==> config.mk <==
export PLATFORM = asap7
export DESIGN_NAME = instr_prefetch
export DESIGN_NICKNAME = d
export VERILOG_FILES = /design/src/rtl/instr_prefetch.sv
export SDC_FILE = /design/constraint.sdc
export NUM_CORES = 1
export LEC_CHECK = 0
export ABC_AREA = 1
export BUFFER_PORTS_ARGS = -buffer_cell BUFx2_ASAP7_75t_R
export CORE_MARGIN = 1.5
export CORE_UTILIZATION = 64
export CORNER = TC
export CTS_BUF_LIST = BUFx16f_ASAP7_75t_R
export CTS_CLUSTER_DIAMETER = 5
export DETAILED_ROUTE_END_ITERATION = 8
export PLACE_DENSITY = 0.87
export RECOVER_POWER = 50
export SLEW_MARGIN = 20
export SYNTH_ARGS = -nofsm -noshare
export SYNTH_HDL_FRONTEND = slang
export SYNTH_SLANG_ARGS = --single-unit
==> constraint.sdc <==
# times in ps, capacitances in fF
create_clock -name clk -period 410 [get_ports clk]
set_input_delay 61.5 -clock clk [delete_from_list [all_inputs] [get_ports clk]]
set_output_delay 61.5 -clock clk [all_outputs]
set_load 1 [all_outputs]
==> src/rtl/instr_prefetch.sv <==
// Instruction-byte prefetch queue: fetches sequential program bytes into a DEPTH-entry FIFO for CPU decode.
// Head byte is visible one cycle after its mem_ready; fetching stalls when the queue is full and resumes on pop.
module instr_prefetch #(
  parameter int DEPTH = 4
) (
  input  logic        clk,
  input  logic        reset,
  output logic [15:0] mem_addr,
  output logic        mem_rd_en,
  input  logic [7:0]  mem_data,
  input  logic        mem_ready,
  output logic        ins_valid,
  output logic [7:0]  ins_byte,
  output logic [15:0] ins_pc,
  input  logic        ins_pop,
  input  logic        flush,
  input  logic [15:0] flush_pc
);

  localparam int PTR_W = (DEPTH > 1) ? $clog2(DEPTH) : 1;
  localparam int CNT_W = PTR_W + 1;
  localparam logic [CNT_W-1:0] CNT_FULL = CNT_W'(DEPTH);
  localparam logic [CNT_W-1:0] CNT_ONE  = CNT_W'(1);
  localparam logic [PTR_W-1:0] PTR_ONE  = PTR_W'(1);

  typedef enum logic {IDLE = 1'b0, FETCH = 1'b1} state_t;

  state_t           state_q, state_d;
  logic [PTR_W-1:0] head_q, tail_q;
  logic [CNT_W-1:0] count_q, count_d;
  logic [15:0]      fetch_pc_q;

  logic [7:0]  byte_mem [DEPTH];
  logic [15:0] pc_mem   [DEPTH];

  logic full, empty, push, pop_ok;

  assign full   = (count_q == CNT_FULL);
  assign empty  = (count_q == '0);
  assign pop_ok = ins_pop && !empty && !flush;
  // A full queue may still accept a byte when the head leaves on the same edge.
  assign push   = mem_rd_en && mem_ready && !flush && (!full || pop_ok);

  assign mem_rd_en = (state_q == FETCH);
  assign mem_addr  = fetch_pc_q;

  assign ins_valid = !empty;
  assign ins_byte  = byte_mem[head_q];
  assign ins_pc    = pc_mem[head_q];

  always_comb begin
    count_d = count_q;
    state_d = state_q;
    if (flush) begin
      count_d = '0;
      state_d = FETCH;
    end else begin
      case ({push, pop_ok})
        2'b10:   count_d = count_q + CNT_ONE;
        2'b01:   count_d = count_q - CNT_ONE;
        default: count_d = count_q;
      endcase
      case (state_q)
        IDLE:    if (count_d < CNT_FULL) state_d = FETCH;
        FETCH:   if (push && (count_d == CNT_FULL)) state_d = IDLE;
        default: state_d = IDLE;
      endcase
    end
  end

  always_ff @(posedge clk or negedge reset) begin
    if (!reset) begin
      state_q    <= IDLE;
      count_q    <= '0;
      head_q     <= '0;
      tail_q     <= '0;
      fetch_pc_q <= 16'h0000;
    end else begin
      state_q <= state_d;
      count_q <= count_d;
      if (flush) begin
        head_q     <= tail_q;
        fetch_pc_q <= flush_pc;
      end else begin
        if (push) begin
          tail_q     <= tail_q + PTR_ONE;
          fetch_pc_q <= fetch_pc_q + 16'h0001;
        end
        if (pop_ok) head_q <= head_q + PTR_ONE;
      end
    end
  end

  // Payload storage needs no reset: ins_valid gates every read.
  always_ff @(posedge clk) begin
    if (push) begin
      byte_mem[tail_q] <= mem_data;
      pc_mem[tail_q]   <= fetch_pc_q;
    end
  end

endmodule

==> asap7_excerpts/config.mk <==
# Some lines of asap7/config.mk
# A value set with ?= is a default, which the design's own settings replace.
export DONT_USE_CELLS          = *x1p*_ASAP7* *xp*_ASAP7*
export DONT_USE_CELLS          += SDF* ICG*
export MIN_ROUTING_LAYER       ?= M2
export MIN_CLK_ROUTING_LAYER   ?= M4
export MAX_ROUTING_LAYER       ?= M7
==> asap7_excerpts/tech.lef <==
# Some lines of asap7/lef/asap7_tech_1x_201209.lef
LAYER M1
  TYPE ROUTING ;
  DIRECTION VERTICAL ;
  PITCH 0.036 ;
  WIDTH 0.018 ;
END M1
LAYER M2
  TYPE ROUTING ;
  DIRECTION HORIZONTAL ;
  WIDTH 0.018 ;
  PITCH 0.045 0.036 ;
END M2
LAYER M3
  TYPE ROUTING ;
  DIRECTION VERTICAL ;
  PITCH 0.036 ;
  WIDTH 0.018 ;
END M3
LAYER M4
  TYPE ROUTING ;
  DIRECTION HORIZONTAL ;
  PITCH 0.048 ;
  WIDTH 0.024 ;
END M4
LAYER M5
  TYPE ROUTING ;
  DIRECTION VERTICAL ;
  PITCH 0.048 ;
  WIDTH 0.024 ;
END M5
LAYER M6
  TYPE ROUTING ;
  DIRECTION HORIZONTAL ;
  PITCH 0.064 ;
  WIDTH 0.032 ;
END M6
LAYER M7
  TYPE ROUTING ;
  DIRECTION VERTICAL ;
  PITCH 0.064 ;
  WIDTH 0.032 ;
  TYPE ROUTING ;
  DIRECTION VERTICAL ;
END M7
# Some lines of asap7/lef/asap7sc7p5t_28_R_1x_220121a.lef
SITE asap7sc7p5t
  CLASS CORE ;
  SIZE 0.054 BY 0.270 ;
END asap7sc7p5t
==> asap7_excerpts/setRC.tcl <==
# Some lines of asap7/setRC.tcl
# Resistance in kohm and capacitance in fF, per um of wire. Final timing uses extracted values instead.
set_layer_rc -layer M2 -resistance 4.62311E-02 -capacitance 1.84542E-01
set_layer_rc -layer M3 -resistance 3.63251E-02 -capacitance 1.53955E-01
set_layer_rc -layer M4 -resistance 2.03083E-02 -capacitance 1.89434E-01
set_layer_rc -layer M5 -resistance 1.93005E-02 -capacitance 1.71593E-01
set_layer_rc -layer M6 -resistance 1.18619E-02 -capacitance 1.76146E-01
set_layer_rc -layer M7 -resistance 1.25311E-02 -capacitance 1.47030E-01
set_wire_rc -signal -resistance 3.23151E-02 -capacitance 1.73323E-01
set_wire_rc -clock -resistance 5.13971E-02 -capacitance 1.44549E-01
==> asap7_excerpts/cells.lib <==
/* Parts of the Liberty data used for synthesis and timing (excerpt, values as in the source). It
   holds, for a selection of cell families, the type with the most instances after synthesis of the
   first run. It also covers part of the worst setup path after synthesis of the first run. Some of
   that path's arcs have their delay table, with only the index points near the path's slews and
   loads. All files have the units and conditions of the first. Other cells, attributes and tables
   are omitted. */
/* asap7/lib/NLDM/asap7sc7p5t_AO_RVT_TT_nldm_211120.lib.gz */
library (asap7sc7p5t_AO_RVT_TT_nldm_211120) {
  delay_model : table_lookup;
  capacitive_load_unit (1,ff);
  leakage_power_unit : "1pW";
  time_unit : "1ps";
  voltage_unit : "1V";
  nom_temperature : 25;
  nom_voltage : 0.7;
  operating_conditions (PVT_0P7V_25C) {
    process : 1;
    temperature : 25;
    voltage : 0.7;
  }
  cell (AO21x1_ASAP7_75t_R) {
    area : 0.08748;
    leakage_power () {
      value : 121.333;
    }
    pin (Y) {
      direction : output;
      function : "(A1 * A2) + (B)";
    }
    pin (A1) {
      direction : input;
      capacitance : 0.556025;
      rise_capacitance : 0.556025;
      fall_capacitance : 0.547479;
    }
    pin (A2) {
      direction : input;
      capacitance : 0.57002;
      rise_capacitance : 0.57002;
      fall_capacitance : 0.56961;
    }
    pin (B) {
      direction : input;
      capacitance : 0.570737;
      rise_capacitance : 0.56451;
      fall_capacitance : 0.570737;
    }
  }
}
/* asap7/lib/NLDM/asap7sc7p5t_INVBUF_RVT_TT_nldm_220122.lib.gz */
library (asap7sc7p5t_INVBUF_RVT_TT_nldm_211120) {
  lu_table_template (delay_template_7x7_x1) {
    variable_1 : input_net_transition;
    variable_2 : total_output_net_capacitance;
  }
  cell (BUFx4f_ASAP7_75t_R) {
    area : 0.11664;
    pin (Y) {
      direction : output;
      function : "A";
      timing () {
        related_pin : "A";
        timing_sense : positive_unate;
        timing_type : combinational;
        cell_fall (delay_template_7x7_x1) {
          index_1 ("20, 40");
          index_2 ("2.88, 5.76, 11.52");
          values ( \
            "22.941, 25.9408, 31.1485", \
            "29.1482, 32.2832, 37.5894" \
          );
        }
      }
    }
    pin (A) {
      direction : input;
      capacitance : 1.00419;
      rise_capacitance : 1.00419;
      fall_capacitance : 1.00375;
    }
  }
  cell (BUFx6f_ASAP7_75t_R) {
    area : 0.1458;
    pin (Y) {
      direction : output;
      function : "A";
      timing () {
        related_pin : "A";
        timing_sense : positive_unate;
        timing_type : combinational;
        cell_fall (delay_template_7x7_x1) {
          index_1 ("20, 40");
          index_2 ("2.88, 5.76, 11.52, 23.04");
          values ( \
            "21.2604, 23.4789, 27.2467, 33.9522", \
            "27.2737, 29.6023, 33.501, 40.2615" \
          );
        }
      }
    }
    pin (A) {
      direction : input;
      capacitance : 1.20287;
      rise_capacitance : 1.20169;
      fall_capacitance : 1.20287;
    }
  }
}
/* asap7/lib/NLDM/asap7sc7p5t_OA_RVT_TT_nldm_211120.lib.gz */
library (asap7sc7p5t_OA_RVT_TT_nldm_211120) {
  lu_table_template (delay_template_7x7_x1) {
    variable_1 : input_net_transition;
    variable_2 : total_output_net_capacitance;
  }
  cell (OA21x2_ASAP7_75t_R) {
    area : 0.10206;
    leakage_power () {
      value : 177.822;
    }
    pin (Y) {
      direction : output;
      function : "(A1 * B) + (A2 * B)";
    }
    pin (A1) {
      direction : input;
      capacitance : 0.554684;
      rise_capacitance : 0.547145;
      fall_capacitance : 0.554684;
    }
    pin (A2) {
      direction : input;
      capacitance : 0.584891;
      rise_capacitance : 0.583924;
      fall_capacitance : 0.584891;
    }
    pin (B) {
      direction : input;
      capacitance : 0.572654;
      rise_capacitance : 0.572654;
      fall_capacitance : 0.565111;
    }
  }
  cell (OAI21x1_ASAP7_75t_R) {
    area : 0.11664;
    pin (Y) {
      direction : output;
      function : "(!A1 * !A2) + (!B)";
      timing () {
        related_pin : "A2";
        timing_sense : negative_unate;
        timing_type : combinational;
        cell_fall (delay_template_7x7_x1) {
          index_1 ("20, 40");
          index_2 ("1.44, 2.88, 5.76, 11.52");
          values ( \
            "13.4981, 17.8524, 26.0543, 42.4635", \
            "16.9359, 21.9755, 30.9006, 47.2554" \
          );
        }
      }
    }
    pin (A1) {
      direction : input;
      capacitance : 1.1124;
      rise_capacitance : 1.1124;
      fall_capacitance : 1.09705;
    }
    pin (A2) {
      direction : input;
      capacitance : 0.952497;
      rise_capacitance : 0.952497;
      fall_capacitance : 0.952422;
    }
    pin (B) {
      direction : input;
      capacitance : 1.25069;
      rise_capacitance : 1.24855;
      fall_capacitance : 1.25069;
    }
  }
}
/* asap7/lib/NLDM/asap7sc7p5t_SEQ_RVT_TT_nldm_220123.lib */
library (asap7sc7p5t_SEQ_RVT_TT_nldm_220123) {
  lu_table_template (delay_template_7x7) {
    variable_1 : input_net_transition;
    variable_2 : total_output_net_capacitance;
  }
  cell (DFFASRHQNx1_ASAP7_75t_R) {
    area : 0.37908;
    pin (QN) {
      direction : output;
      function : "IQN";
      timing () {
        related_pin : "CLK";
        timing_sense : non_unate;
        timing_type : rising_edge;
        cell_fall (delay_template_7x7) {
          index_1 ("5, 10, 20");
          index_2 ("2.88, 5.76, 11.52");
          values ( \
            "67.2161, 80.6453, 102.26", \
            "68.9454, 82.3745, 103.994", \
            "72.3062, 85.7377, 107.359" \
          );
        }
      }
    }
    pin (CLK) {
      direction : input;
      capacitance : 0.462899;
      rise_capacitance : 0.462899;
      fall_capacitance : 0.461096;
    }
    pin (D) {
      direction : input;
      capacitance : 0.561679;
      rise_capacitance : 0.561679;
      fall_capacitance : 0.558755;
    }
    pin (RESETN) {
      direction : input;
      capacitance : 0.73979;
      rise_capacitance : 0.73979;
      fall_capacitance : 0.737324;
    }
    pin (SETN) {
      direction : input;
      capacitance : 1.07945;
      rise_capacitance : 1.07724;
      fall_capacitance : 1.07945;
    }
    ff (IQN,IQNN) {
      clear : "!SETN";
      clocked_on : "CLK";
      next_state : "!D";
      preset : "!RESETN";
    }
  }
}
/* asap7/lib/NLDM/asap7sc7p5t_SIMPLE_RVT_TT_nldm_211120.lib.gz */
library (asap7sc7p5t_SIMPLE_RVT_TT_nldm_211120) {
  lu_table_template (delay_template_7x7_x1) {
    variable_1 : input_net_transition;
    variable_2 : total_output_net_capacitance;
  }
  cell (NAND2x1_ASAP7_75t_R) {
    area : 0.08748;
    leakage_power () {
      value : 91.2355;
    }
    pin (Y) {
      direction : output;
      function : "(!A) + (!B)";
      timing () {
        related_pin : "B";
        timing_sense : negative_unate;
        timing_type : combinational;
        cell_rise (delay_template_7x7_x1) {
          index_1 ("5, 10, 20");
          index_2 ("0.72, 1.44, 2.88");
          values ( \
            "8.419, 11.4826, 17.3441", \
            "10.162, 13.1686, 19.0423", \
            "13.3084, 16.7799, 22.6515" \
          );
        }
      }
    }
    pin (A) {
      direction : input;
      capacitance : 0.990183;
      rise_capacitance : 0.990183;
      fall_capacitance : 0.953971;
    }
    pin (B) {
      direction : input;
      capacitance : 0.990331;
      rise_capacitance : 0.988843;
      fall_capacitance : 0.990331;
    }
  }
  cell (NAND3x1_ASAP7_75t_R) {
    area : 0.16038;
    pin (Y) {
      direction : output;
      function : "(!A) + (!B) + (!C)";
      timing () {
        related_pin : "B";
        timing_sense : negative_unate;
        timing_type : combinational;
        cell_rise (delay_template_7x7_x1) {
          index_1 ("40, 80");
          index_2 ("0.72, 1.44");
          values ( \
            "23.6048, 27.4735", \
            "32.4495, 37.5574" \
          );
        }
      }
    }
    pin (A) {
      direction : input;
      capacitance : 1.29358;
      rise_capacitance : 1.29249;
      fall_capacitance : 1.29358;
    }
    pin (B) {
      direction : input;
      capacitance : 1.26033;
      rise_capacitance : 1.26033;
      fall_capacitance : 1.20717;
    }
    pin (C) {
      direction : input;
      capacitance : 1.208;
      rise_capacitance : 1.208;
      fall_capacitance : 1.14982;
    }
  }
  cell (OR3x2_ASAP7_75t_R) {
    area : 0.10206;
    pin (Y) {
      direction : output;
      function : "(A) + (B) + (C)";
      timing () {
        related_pin : "A";
        timing_sense : positive_unate;
        timing_type : combinational;
        cell_fall (delay_template_7x7_x1) {
          index_1 ("10, 20");
          index_2 ("2.88, 5.76, 11.52");
          values ( \
            "37.9103, 44.5326, 55.5677", \
            "40.5017, 47.1283, 58.1856" \
          );
        }
      }
    }
    pin (A) {
      direction : input;
      capacitance : 0.59146;
      rise_capacitance : 0.59146;
      fall_capacitance : 0.590717;
    }
    pin (B) {
      direction : input;
      capacitance : 0.551112;
      rise_capacitance : 0.539741;
      fall_capacitance : 0.551112;
    }
    pin (C) {
      direction : input;
      capacitance : 0.58047;
      rise_capacitance : 0.568895;
      fall_capacitance : 0.58047;
    }
  }
}
# After elaboration in Yosys (flattened, before gate mapping)
# Memories as Yosys holds them, arrays and structs flattened.
# Cells that the tools add are included.
[classes]
add_sub_neg = 5
n_lt_le_gt_ge = 1
n_eq_ne = 4
muxes = 13
bitwise_logic = 2
n_reduce_logical = 14
[op_table]
columns = ["cell", "n"]
rows = [
  ["two-way mux 16 bit", 2],
  ["adder 16 x 1 -> 16 bit (second input constant)", 1],
  ["equality test 3 bit (second input constant)", 2],
  ["logical AND 1 bit", 6],
  ["two-way mux 3 bit", 2],
  ["one-hot mux 3 bit (2 select lines)", 1],
  ["two-way mux 1 bit", 5],
  ["adder 2 x 1 -> 2 bit (second input constant)", 2],
  ["two-way mux 2 bit", 2],
  ["nonzero test 2 bit", 2],
  ["adder 3 x 1 -> 3 bit (second input constant)", 1],
  ["zero test 1 bit", 3],
  ["zero test 3 bit", 1],
  ["< comparator 3 bit (second input constant)", 1],
  ["subtractor 3 x 1 -> 3 bit (second input constant)", 1],
  ["equality test 2 x 1 -> 1 bit (second input constant)", 1],
  ["equality test 2 bit (second input constant)", 1],
  ["NOT 1 bit", 2],
  ["one-hot mux 1 bit (2 select lines)", 1],
  ["AND reduction 2 bit", 1],
  ["logical OR 1 bit", 1],
]
[totals]
regBits = 24
ramBits = 96
input_bits = 29
output_inout_bits = 42
wordCells = 46
memories = 2
[memory_table]
columns = ["name", "depth", "width", "rd", "rd_ports_with_merged_regs", "wr", "line_no", "rtl"]
rows = [
  ["pc_mem", 4, 16, 1, 0, 1, "34", "logic [15:0] pc_mem [DEPTH];"],
  ["byte_mem", 4, 8, 1, 0, 1, "33", "logic [7:0] byte_mem [DEPTH];"],
]

# Logic depth before layout (Yosys ltp)
# Gate-level depths: netlist of the first run.
[depth]
depth_word = 14
depth_mapped = 10
ltp_nobuf = 10

# Worst setup path after synthesis of the first run
# Ideal clock, no wire load.
[synth_timing]
kind = "register to register"
startpoint = "register count_q[1]"
endpoint = "memory pc_mem[2][13]"
setup_time_ps = 19.9
arrival_time_ps = 265.4
t_required_ps = 390.1
path_slack_ps = 124.7
path_stages_with_launch = 8
n_path_buf = 2
synth_period_minus_slack_ps = 285.3
path_cell_list = "DFFASRHQNx1 NAND3x1 OAI21x1 BUFx6f OR3x2 BUFx4f NAND2x1 OA21x2"
[synth_via]
elab_chain_len = 8
elab_cells_between_ends = 10
classes_between = "eq/ne (1); mux (2); reduce/logical (7)"
[synth_rtl]
columns = ["element", "line_no", "rtl"]
rows = [
  ["from (decl)", "30", "logic [CNT_W-1:0] count_q, count_d;"],
  ["from (signal assigned)", "80", "count_q <= count_d;"],
  ["zero test 3 bit", "39", "assign empty = (count_q == '0);"],
  ["zero test 1 bit", "40", "assign pop_ok = ins_pop && !empty && !flush;"],
  ["logical AND 1 bit (2 in series)", "40", ""],
  ["logical OR 1 bit *", "42", "assign push = mem_rd_en && mem_ready && !flush && (!full || pop_ok);"],
  ["logical AND 1 bit *", "42", ""],
  ["two-way mux 1 bit *", "96", "if (push) begin"],
  ["two-way mux 1 bit (implied by the code) *", "98", "pc_mem[tail_q] <= fetch_pc_q;"],
  ["to (decl)", "34", ""],
]
# Mark *: on every way between the ends. The rest lies on a longest branch, timed or not.

# Worst setup path after layout of the first run
[layout_timing]
startpoint = "register count_q[2]"
endpoint = "memory pc_mem[1][6]"
# The elaborated chain is that of the path after synthesis.

# Cells and area after synthesis of the first run, for the excerpt's cell types
[synth_cells_by_type]
columns = ["lib_cell", "n", "area_um2"]
rows = [
  ["NAND2x1", 133, 11.635],
  ["AO21x1", 108, 9.448],
  ["OA21x2", 97, 9.900],
  ["DFFASRHQNx1", 24, 9.098],
  ["OAI21x1", 9, 1.050],
  ["BUFx6f", 7, 1.021],
  ["NAND3x1", 2, 0.321],
  ["BUFx4f", 2, 0.233],
  ["OR3x2", 2, 0.204],
  ["types not in the excerpt (26)", 227, 40.984],
  ["total", 611, 83.893],
]

# Worst setup path after synthesis of the first run, arc by arc
# Ideal clock, no wire load.
[synth_path_start]
kind = "register to register"
launch_clk_at_ps = 0.0
[synth_path_arcs]
columns = ["lib_cell", "arc", "edges", "input_transition_ps", "fanout", "load_fF", "cell_delay_ps", "t_out_ps"]
rows = [
  ["DFFASRHQNx1", "CLK->QN", "rise->fall", 0.0, 5, 5.93, 79.6, 79.6],
  ["NAND3x1", "B->Y", "fall->rise", 57.5, 1, 0.95, 28.9, 108.5],
  ["OAI21x1", "A2->Y", "rise->fall", 28.3, 3, 3.14, 20.3, 128.8],
  ["BUFx6f", "A->Y", "fall->fall", 28.3, 10, 10.16, 29.0, 157.7],
  ["OR3x2", "A->Y", "fall->fall", 16.6, 3, 4.55, 43.5, 201.2],
  ["BUFx4f", "A->Y", "fall->fall", 25.3, 10, 8.28, 29.9, 231.1],
  ["NAND2x1", "B->Y", "fall->rise", 18.7, 1, 0.57, 12.2, 243.3],
  ["OA21x2", "B->Y", "rise->rise", 16.0, 1, 0.56, 22.1, 265.4],
]
[synth_capture]
arrival_time_ps = 265.4
t_required_ps = 390.1
path_slack_ps = 124.7

==> flow_results.org, run 1 <==
** Timing
- Worst relative slew slack :: 27.5%
- Transition time at the pin with the least slew margin :: 232 ps
- Unrepaired setup endpoints after global routing :: false
- Derived from the worst setup path, the maximum achievable clock frequency is 2640 MHz.
- Count of final setup violators :: 0
- The worst path uses 92.4% of the clock period.
- Worst setup skew after layout :: 13.2 ps
- Time the final worst path needs with I/O delays and setup :: 379 ps
- In the final timing run, aggregate negative setup slack is 0 ps.
- Final hold analysis gives a worst-case slack of 10.6 ps.
- Max-slew violation count :: 0
- Final hold violation count :: 0

** Power
- Per report_power, the clock group accounts for 23.6% of the total.
- In this run the power spent charging and discharging nets is 581 uW.
- Internal power comes to 1.31 mW.
- The worst-case IR drop observed on VDD is 6.46 mV.
- Sequential cells account for 38.0% of the total power.
- Power per unit of standard cell area :: 19,800 nW/um^2
- Static leakage power :: 74.3 nW
- Sw Ratio :: 30.8%
- Combinational share of power :: 38.4%

** Logic synthesis
- Count of synthesis-stage warnings from yosys :: 1
- Among all flip-flop cells after synthesis, the most frequent one is DFFHQNx1.
- Number of cells produced by synthesis :: 611
- Part of the Yosys area used for sequential elements :: 44.2%
- Cells taking the most area after synthesis :: DFFHQNx1 (33%), NAND2x1 (14%), OA21x2 (12%)
- Summed instance area of the synthesized netlist :: 83.9 um^2
- Netlist cell types :: 35
- After synthesis, the largest area contributor takes up 33.4% of total cell area.
- Average footprint of a synthesized cell :: 0.137 um^2
- The synthesized design contains 120 register bits.
- Cell taking the most area after synthesis :: DFFHQNx1
- After synthesis, the share of flip-flops with an asynchronous set or reset is 20.0%.

** CTS
- The H-tree was split into 4 levels.
- In this run the deepest clock path goes through 2 buffers.
- TritonCTS built the clock tree.
- The tree is rooted in a BUFx16f.
- Post_cts resized :: 0
- The number of setup buffers added after CTS is 0.
- Clock sink total :: 120
- For the worst-skew pair, the clock arrives at the later sink with an insertion delay of 64 ps.
- Number of buffers created by CTS :: 17
- Buffers inserted to repair hold after CTS numbered 0.
- After clock tree synthesis, the clock-pin slew on the worst setup and hold paths is 11 ps.

** Final layout
- 0 antenna diodes ended up in the layout.
- Most used cells in the layout excluding fill and tap cells :: NAND2x1 (134), AO21x1 (108), OA21x2 (97)
- Multi-input logic area :: 41.3 um^2
- The library cell used most frequently in the layout, excluding fill and tap cells, is NAND2x1.
- The post-route netlist has 32.3% of its cells at a drive strength greater than 1.
- After the last flow step, the layout net total stands at 721.
- Utilization after layout :: 75.6%
- The count of cells in the finished layout, fillers not included, comes to 787.
- Summing all non-filler instances in the final layout gives an area of 95.4 um^2.
- The area growth from synthesis to layout is 13.7%.
- Filler cell count in the final layout :: 614
- The sequential cells in the finished layout cover a total of 37.1 um^2.

** Place
- Placed instance area :: 89.4 um^2
- Placer's final routability congestion estimate :: 0.544
- In this run, placement finished with an instance count of 755.
- Number of I/O port buffers :: 70
- Summed over all nets, the half-perimeter wirelength after detailed placement is 1.03 mm.

** Route
- Top sig layer :: M5
- The routed design has 1.58 mm of wire.
- The first detailed-routing pass ran for 3 iterations.
- For this run, design rule violations remaining after detail routing come to 0.
- For this block, the initial DRC count from the detailed router was 124.
- In this run the remaining antenna-violating nets after routing total 0.
- Vias/cell :: 7.22
- Total length of routed M4 wires :: 156 um
- Across all layers, the routed design uses 5,682 vias.
- After detailed routing, the average wire length per cell comes to 2.01 um.
- M3 routed WL :: 801 um
- M2 Routed Length :: 581 um

** Worst setup path
- Worst setup path category :: reg2reg
- Along the worst path, the maximum fanout reaches 48.
- Crit path DAT :: 417 ps
- In this design, the stage delay of the slowest critical-path cell is 109 ps.
- The worst setup path is captured at a flop.
- Traced cell by cell, the critical path runs through INVx1 > NAND3x1 > OAI21x1 > NOR2x1 > NAND2x1 > BUFx2 > OA21x2.
- On the critical path, the stage with the largest delay is an instance of BUFx2.
- The worst setup path is launched from a flop.
- WP data required :: 448 ps

** Floorplan
- From left edge to right edge, the die measures 14.4 um.
- Area of the die :: 209 um^2
- Site row count :: 41
- Die Y-Extent :: 14.4 um
- I/O pin total :: 71
- In this run the standard cell core region covers 126 um^2.
- Initial Util :: 66.5%

** Global route
- The first global-routing pass estimated 2.64 mm of wire.
- Maximum number of pins on one net before global-route repair :: 51
- The number of global-route vias before repair was 5,475.
- Global routing used 9.54% of the available tracks across all layers.
- Summed over all layers, the global routing overflow is 0.

** Run status
- Run status :: finished, final reports clean

** Flow run
- Count of max-cap constraint violations :: 0

** Min path
- The tightest min-delay check is of the in2async type.
[cell usage after synthesis, types with 2 or more instances]
cell,count
XOR2x2,12
BUFx6f,7
AND2x2,5
OAI21x1,9
OR3x1,3
NAND3x1,2
NOR3x1,3
OA21x2,97
INVx2,3
INVx1,25
OAI22x1,4
BUFx12f,2
BUFx3,8
AO221x1,3
OR3x2,2
NOR2x1,13
AO21x1,108
DFFASRHQNx1,24
NAND2x2,3
AND3x1,2
AO22x1,8
AOI22x1,3
OR4x1,2
BUFx2,21
BUFx4f,2
DFFHQNx1,96
AOI21x1,4
NAND2x1,133
[area by class of cell]
cell class	count	area share [%]
inverters	29	1.42
tie cells	24	1.10
flip-flops and latches	120	38.9
clock inverters	15	0.810
repair buffers	79	6.25
well taps	82	2.51
clock buffers	17	5.72
multi-input cells	421	43.3
[flip-flops by register name (all words and copies together), names as in the netlist]
name and count:
byte_mem 32, mem_rd_en 1, count_q 3, tail_q 2
pc_mem 64, head_q 2, mem_addr 16
[worst max-delay path: cells and delay by family (launching register included)]
kind                   cells  cell delay [ps]
flip-flops                 1               73
AO/OA/AOI/OAI              2               74
buffers and inverters      2              139
AND/OR/NAND/NOR            3               59
[final timing paths]
| path | start | end | slack, ps | cells past startpoint |
|---|---|---|---|---|
| max | count_q[2]$_DFF_PN0_ | pc_mem[1][6]$_DFFE_PP_ | 31 | 7 |
| min | reset | count_q[1]$_DFF_PN0_ | 11 | 1 |
| max reg2reg | count_q[2]$_DFF_PN0_ | pc_mem[1][6]$_DFFE_PP_ | 31 | 7 |
| min reg2reg | mem_addr[0]$_DFFE_PN0P_ | mem_addr[0]$_DFFE_PN0P_ | 64 | 1 |
| max in group asynchronous | reset | mem_addr[9]$_DFFE_PN0P_ | 361 | 1 |
| min in group clk | flush_pc[0] | mem_addr[0]$_DFFE_PN0P_ | 22 | 3 |
[cell families (layout without fill, tap and decap cells)]
group / count (synthesis) / in the layout / share of synthesized area (%)
XOR/XNOR: 12 / 12 / 2.29
other: 1 / 24 / 0.0521
AND/OR/NAND/NOR: 172 / 172 / 19.0
buffers and inverters: 69 / 140 / 6.41
AO/OA/AOI/OAI: 237 / 237 / 28.0
flip-flops: 120 / 120 / 44.2
[per-stage QoR]
step                setup WS, ps  total power, mW
finish                      31.2             1.89
global route                17.3             1.95
CTS                         38.5             1.89
detailed placement          62.1             1.45
global placement            67.8             1.43
floorplan                    125             1.33
[routing by layer]
metal	GRT usage [%]	vias up
M5	2.69	0
M6	0	0
M3	19.7	328
M7	0	-
M4	3.14	50
M1	-	2187
M2	21.0	3117
[power by group through the flow]
stage                     sequential (mW)  combinational, mW  clock (mW)
after global placement              0.720              0.714           0
after detailed placement            0.724              0.723           0
after CTS                           0.718              0.729       0.447
after global routing                0.727              0.762       0.460
final                               0.717              0.724       0.445
after floorplan                     0.713              0.617           0
Note: power is estimated with default switching activity, not from simulation.
==> run 2, diff against run 1 <==
- RECOVER_POWER: 50 -> 100
==> flow_results.org, run 2 (synthesis results as in run 1) <==
** Route
- For this run, design rule violations remaining after detail routing come to 0.
- In the detailed route, the total length drawn on M3 is 801 um.
- Total length of routed wires :: 1.58 mm
- For this run, the detailed router's first-pass iteration total came to 2.
- Using the TritonRoute via totals, the vias-per-cell ratio works out to 7.25.
- Detailed-route wire length per cell :: 2.01 um
- Total length of routed M4 wires :: 162 um
- Total via count after detailed routing :: 5,703
- M2 Routed Length :: 576 um
- Antenna-violating nets left :: 0
- Detailed router's first-iteration violation count :: 127

** CTS
- Post_cts resized :: 0
- Skew-Pair Late Insertion Delay :: 64 ps
- Post-CTS timing repair inserted 0 buffers for setup.
- The H-tree was split into 4 levels.
- Buffer levels on the longest clock path :: 2
- TritonCTS built the clock tree.
- Post-cts hold buffer count :: 0
- Clock sink total :: 120
- Clock-pin slew was measured on the worst setup and hold paths at 11 ps.
- The cell sitting at the root of the clock tree is a BUFx16f.
- Number of buffers created by CTS :: 17

** Timing
- After routing, the total negative slack on setup checks comes to 0 ps.
- After layout, the worst setup slack is 22.3 ps.
- Setup violations remaining at the end of the flow were counted as 0.
- Timing would allow up to 2580 MHz.
- Final hold violation count :: 0
- For the pin with the worst max-slew slack, the measured transition is 232 ps.
- The worst path in the final design needs a cycle of 388 ps, including I/O delays and setup.
- Worst relative slew slack :: 27.5%
- Dividing the final minimum period by the clock period gives 94.6%.
- Unrepaired setup endpoints after global routing :: false
- The max-slew violation total from the final report was 0.
- The clock arrives with 13.3 ps of skew.

** Global route
- GRT Residual Overflow :: 0
- Wire length of the first global-routing pass :: 2.64 mm
- Global routing consumed, over all layers together, 9.54% of the routing resources.
- Entering global routing, the biggest net connects 51 pins.
- Vias in the first global route :: 5,475

** Floorplan
- Once the floorplan was initialized, standard cells occupied 66.5% of the core.
- The core region is 126 um^2.
- The die covers 209 um^2.
- In this run the core area contains 41 standard-cell rows.
- The floorplan step set the die width to 14.4 um.
- Die Y-Extent :: 14.4 um
- Pin placement for this block handled 71 I/O pins.

** Worst setup path
- STA classifies the critical path endpoint as a flop.
- Data on the critical path is required at its endpoint by 451 ps.
- Of all nets on the critical path, the largest fanout is 45.
- Data on the critical path arrives at its endpoint at 429 ps.
- The most critical setup path has its startpoint at count_q[2]$_DFF_PN0_.
- The critical path is of the reg2reg type.
- The worst register-to-register path begins at count_q[2]$_DFF_PN0_.
- Startpoint types :: flop

** Min path
- Hold Crit Class :: in2async

** Flow run
- The tool flagged a number of max-cap violations equal to 0.

** Final layout
- Share of final-layout standard cells stronger than drive strength 1 :: 32.2%
- Filler-free cell count of the finished design :: 787
- Total inserted antenna cells :: 0
- From synthesis to final layout, the design area changed by 13.5%.
- The register with the most flip-flops in the layout has 64 of them.
- In the final design database the tool counted 721 nets.
- Most used cells in the layout excluding fill and tap cells :: NAND2x1 (134), AO21x1 (108), OA21x2 (97)
- Register bank with the most flops :: pc_mem
- Most common library cell in the layout ignoring fill and taps :: NAND2x1

** Run status
- The flow ran to the end, and the final reports show no timing, DRC or antenna violations.

** Power
- Across the VDD grid, the largest voltage drop is 6.46 mV.
- Static leakage power :: 73.9 nW
- Power comes to 1.89 mW.
- Dividing total power by cell area gives a power density of 19,800 nW/um^2.

** Place
- Summed over all nets, the half-perimeter wirelength after detailed placement is 1.03 mm.
- Before CTS, the worst setup slack after placement is 62.1 ps.
- Number of I/O port buffers :: 70
- At the end of routability-driven placement, the weighted congestion stood at 0.544.
- Total instance count after detailed placement :: 755
## run 2: cell count changes in the layout (fill, tap and decap cells not counted)
cell | before | now
NOR2x2 | 1 | 0
NOR2x1 | 13 | 14
BUFx3 | 4 | 3
BUFx6f | 2 | 1
BUFx2 | 73 | 75
## run 2: critical path: stages, from the launching register on
cell         delay, ps
DFFASRHQNx1         73
INVx1               30
NAND3x1             16
OAI21x1             25
NOR2x1              26
NAND2x1             29
BUFx2              104
OA21x2              48
## run 2: metal layers
layer / vias to the layer above / GRT usage (%) / share of wire [%]
M1: 2187 / - / -
M2: 3123 / 21.0 / 36
M3: 341 / 19.7 / 51
M4: 52 / 3.14 / 10
M5: 0 / 2.69 / 2.6
M6: 0 / 0 / 0
M7: - / 0 / 0
## run 2: area by class of cell
cell class / instances / area [um^2]
Multi-Input combinational cell: 421 / 41.2
Sequential cell: 120 / 37.1
Fill cell: 618 / 30.9
Timing Repair Buffer: 79 / 5.88
Clock buffer: 17 / 5.45
Tap cell: 82 / 2.39
Inverter: 29 / 1.36
Tie cell: 24 / 1.05
Clock inverter: 15 / 0.773
## run 2: power by group
part | leakage [nW] | switching (mW) | internal (mW) | total (mW)
clock | 9.29 | 0.156 | 0.289 | 0.445
combinational | 38.6 | 0.316 | 0.407 | 0.723
sequential | 26.0 | 0.109 | 0.609 | 0.718
## run 2: through the flow
stage,cell area [um^2],hold slack (ps),util (%)
2_1_floorplan,84.9,40.3,-
3_3_place_gp,89.4,62.7,70.9
3_5_place_dp,89.4,63.9,70.9
4_1_cts,95.6,16.1,75.8
5_1_grt,95.2,9.88,75.5
6_report,95.2,10.8,75.5
## run 2: final timing paths
| check | cells past startpoint | to | slack (ps) |
|---|---|---|---|
| setup / recovery | 7 | byte_mem[3][1]$_DFFE_PP_ | 22 |
| hold / removal | 1 | count_q[1]$_DFF_PN0_ | 11 |
| setup reg to reg | 7 | byte_mem[3][1]$_DFFE_PP_ | 22 |
| hold reg to reg | 1 | mem_addr[0]$_DFFE_PN0P_ | 64 |
| max in group asynchronous | 1 | mem_addr[13]$_DFFE_PN0P_ | 361 |
| min in group clk | 3 | mem_addr[0]$_DFFE_PN0P_ | 22 |
==> run 3, diff against run 2 <==
- CORE_UTILIZATION: 64 -> 40
- PLACE_DENSITY: 0.87 -> not set
- clock period: 410 -> 380 ps (I/O delays scaled with it)
==> flow_results.org, run 3 (synthesis results as in run 1) <==
** Run status
- The run finished with clean final reports.

** Worst setup path
- STA puts the critical path data arrival time at 297 ps.
- Cell count of the worst reg-to-reg path :: 7
- Endpoint kind of the worst setup timing path :: primary output
- Reg2Reg Launch Point :: count_q[0]$_DFF_PN0_
- Setup slack on the worst reg-to-reg path comes out at 33 ps.
- Terminus of the critical flop-to-flop path :: mem_addr[11]$_DFFE_PN0P_
- End of the critical path :: ins_pc[5]
- Of all nets on the critical path, the largest fanout is 14.
- WP data required :: 323 ps
- The critical path is of the reg2out type.
- Start point of the critical path :: head_q[1]$_DFFE_PN0P_
- Startpoint types :: flop

** Timing
- Count of final setup violators :: 0
- Transition time at the pin with the least slew margin :: 173 ps
- Worst setup skew after layout :: 6.21 ps
- Max-slew violation count :: 0
- Final hold violation count :: 0
- Measured against its own limit, the worst slew margin works out to 46.0%.
- For the final routed database, the setup TNS stands at 0 ps.
- Post-route worst setup slack :: 26.5 ps
- The final critical path takes up 93.0% of the cycle.
- Unrepaired setup endpoints after global routing :: false
- Time the final worst path needs with I/O delays and setup :: 354 ps
- Max Clk Rate :: 2830 MHz

** Power
- Power per unit of standard cell area :: 21,400 nW/um^2
- Worst vdd rail ir drop :: 6.15 mV
- Pwr Total :: 2.09 mW
- Static leakage power :: 76.7 nW

** Floorplan
- In this run the horizontal extent of the chip is 17.5 um.
- Once the floorplan was initialized, standard cells occupied 40.7% of the core.
- Die Y-Extent :: 17.5 um
- Core area :: 206 um^2
- The floorplan step defined a die boundary enclosing 306 um^2.
- In this run the count of I/O pins placed on the die edge is 71.
- In this run the core area contains 53 standard-cell rows.

** Final layout
- Multi-input logic area :: 41.2 um^2
- Combined flip-flop and latch cell area :: 37.1 um^2
- The register with the most flip-flops in the layout has 64 of them.
- Area growth from synthesis to layout :: 16.1%
- More flip-flops sit in one register than any other, and that register is pc_mem.
- Total inserted antenna cells :: 0
- After the last flow step, the layout net total stands at 728.
- Share of final-layout standard cells stronger than drive strength 1 :: 33.4%
- Most common library cell in the layout ignoring fill and taps :: NAND2x1
- The top cell types in the final layout, fill and taps aside, are NAND2x1 (134), AO21x1 (108), OA21x2 (97).
- Filler cell count in the final layout :: 1,011

** Route
- The pre-antenna-repair detailed-routing pass consisted of 2 iterations.
- Number of DRC violations after detailed routing :: 0
- Vias/cell :: 6.88
- After detailed routing, the average wire length per cell comes to 2.03 um.
- M2 Routed Length :: 701 um
- The detail route stage leaves a number of antenna-violating nets equal to 0.
- Detailed routing placed a total of 145 um of wire on M4.
- Detailed router's first-iteration violation count :: 132
- M3 routed WL :: 783 um
- In this run the top signal layer used is M5.
- The routed design has 1.66 mm of wire.
- Total via count after detailed routing :: 5,631

** CTS
- Hold repair after CTS inserted 0 buffers.
- Clock-pin slew was measured on the worst setup and hold paths at 11 ps.
- Clock tree synthesis inserted a total of 17 buffers.
- Clock sink total :: 120
- TritonCTS clock tree :: built
- Skew-Pair Late Insertion Delay :: 60 ps
- After clock tree synthesis, the setup repair step added 0 buffers.
- Clock tree synthesis selected as its root buffer the cell BUFx16f.
- Post_cts resized :: 0
- H-tree Lvls :: 4
- Buffer levels on the longest clock path :: 2

** Global route
- Wire length of the first global-routing pass :: 2.69 mm
- The number of global-route vias before repair is 5,352.
- Entering global routing, the biggest net connects 51 pins.
- For this run the aggregate overflow at the end of global routing stands at 0.
- Total GRT Usage :: 6.79%

** Place
- Pre-CTS worst setup slack :: 53.2 ps
- During placement, the flow inserted port buffers numbering 70.
- Detailed placement finished with a half-perimeter wire length of 1.13 mm.
- The congestion estimate from routability-driven global placement came to 0.555.

** Min path
- Hold Crit Class :: in2async

** Flow run
- The tool flagged a number of max-cap violations equal to 0.
-- run 3: where the power goes --
part | total, mW | internal (mW) | switching (mW)
clock | 0.527 | 0.348 | 0.179
combinational | 0.790 | 0.447 | 0.343
sequential | 0.771 | 0.656 | 0.115
-- run 3: through the flow --
step                      instances  instance area [um^2]  utilization, %  hold slack [ps]
after floorplan                 634                  84.9               -             35.8
after global placement          786                  90.9            44.1             63.8
after detailed placement        786                  90.9            44.1             63.2
after CTS                       818                  97.7            47.4             11.4
after global routing            818                  97.4            47.2             14.5
final                           818                  97.4            47.2             14.3
-- run 3: critical path, cell delays in order, from the launching register on --
cell	delay [ps]
DFFASRHQNx1	58
INVx1	47
BUFx6f	43
AO21x1	25
AO21x1	24
NAND2x1	16
BUFx2	22
-- run 3: layout make-up --
type | count | area share (%)
Clock buffer | 19 | 6.25
Tie cell | 24 | 1.08
Timing Repair Buffer | 86 | 6.96
Tap cell | 106 | 3.17
Clock inverter | 13 | 0.763
Multi-Input combinational cell | 421 | 42.3
Inverter | 29 | 1.39
Sequential cell | 120 | 38.1
-- run 3: how the worst min path moves through the flow --
stage | start | end | cells past startpoint
2_1_floorplan | reset | count_q[0]$_DFF_PN0_ | 0
3_3_place_gp | mem_addr[0]$_DFFE_PN0P_ | mem_addr[0]$_DFFE_PN0P_ | 1
3_5_place_dp | mem_addr[0]$_DFFE_PN0P_ | mem_addr[0]$_DFFE_PN0P_ | 1
4_1_cts | reset | mem_addr[0]$_DFFE_PN0P_ | 1
5_1_grt | reset | mem_addr[0]$_DFFE_PN0P_ | 1
6_report | reset | mem_addr[0]$_DFFE_PN0P_ | 1
-- run 3: metal layers --
| metal | up-vias | track usage, % |
|---|---|---|
| M7 | - | 0 |
| M6 | 0 | 0 |
| M5 | 0 | 1.69 |
| M4 | 44 | 2.30 |
| M3 | 291 | 13.0 |
| M2 | 3095 | 16.1 |
| M1 | 2201 | - |
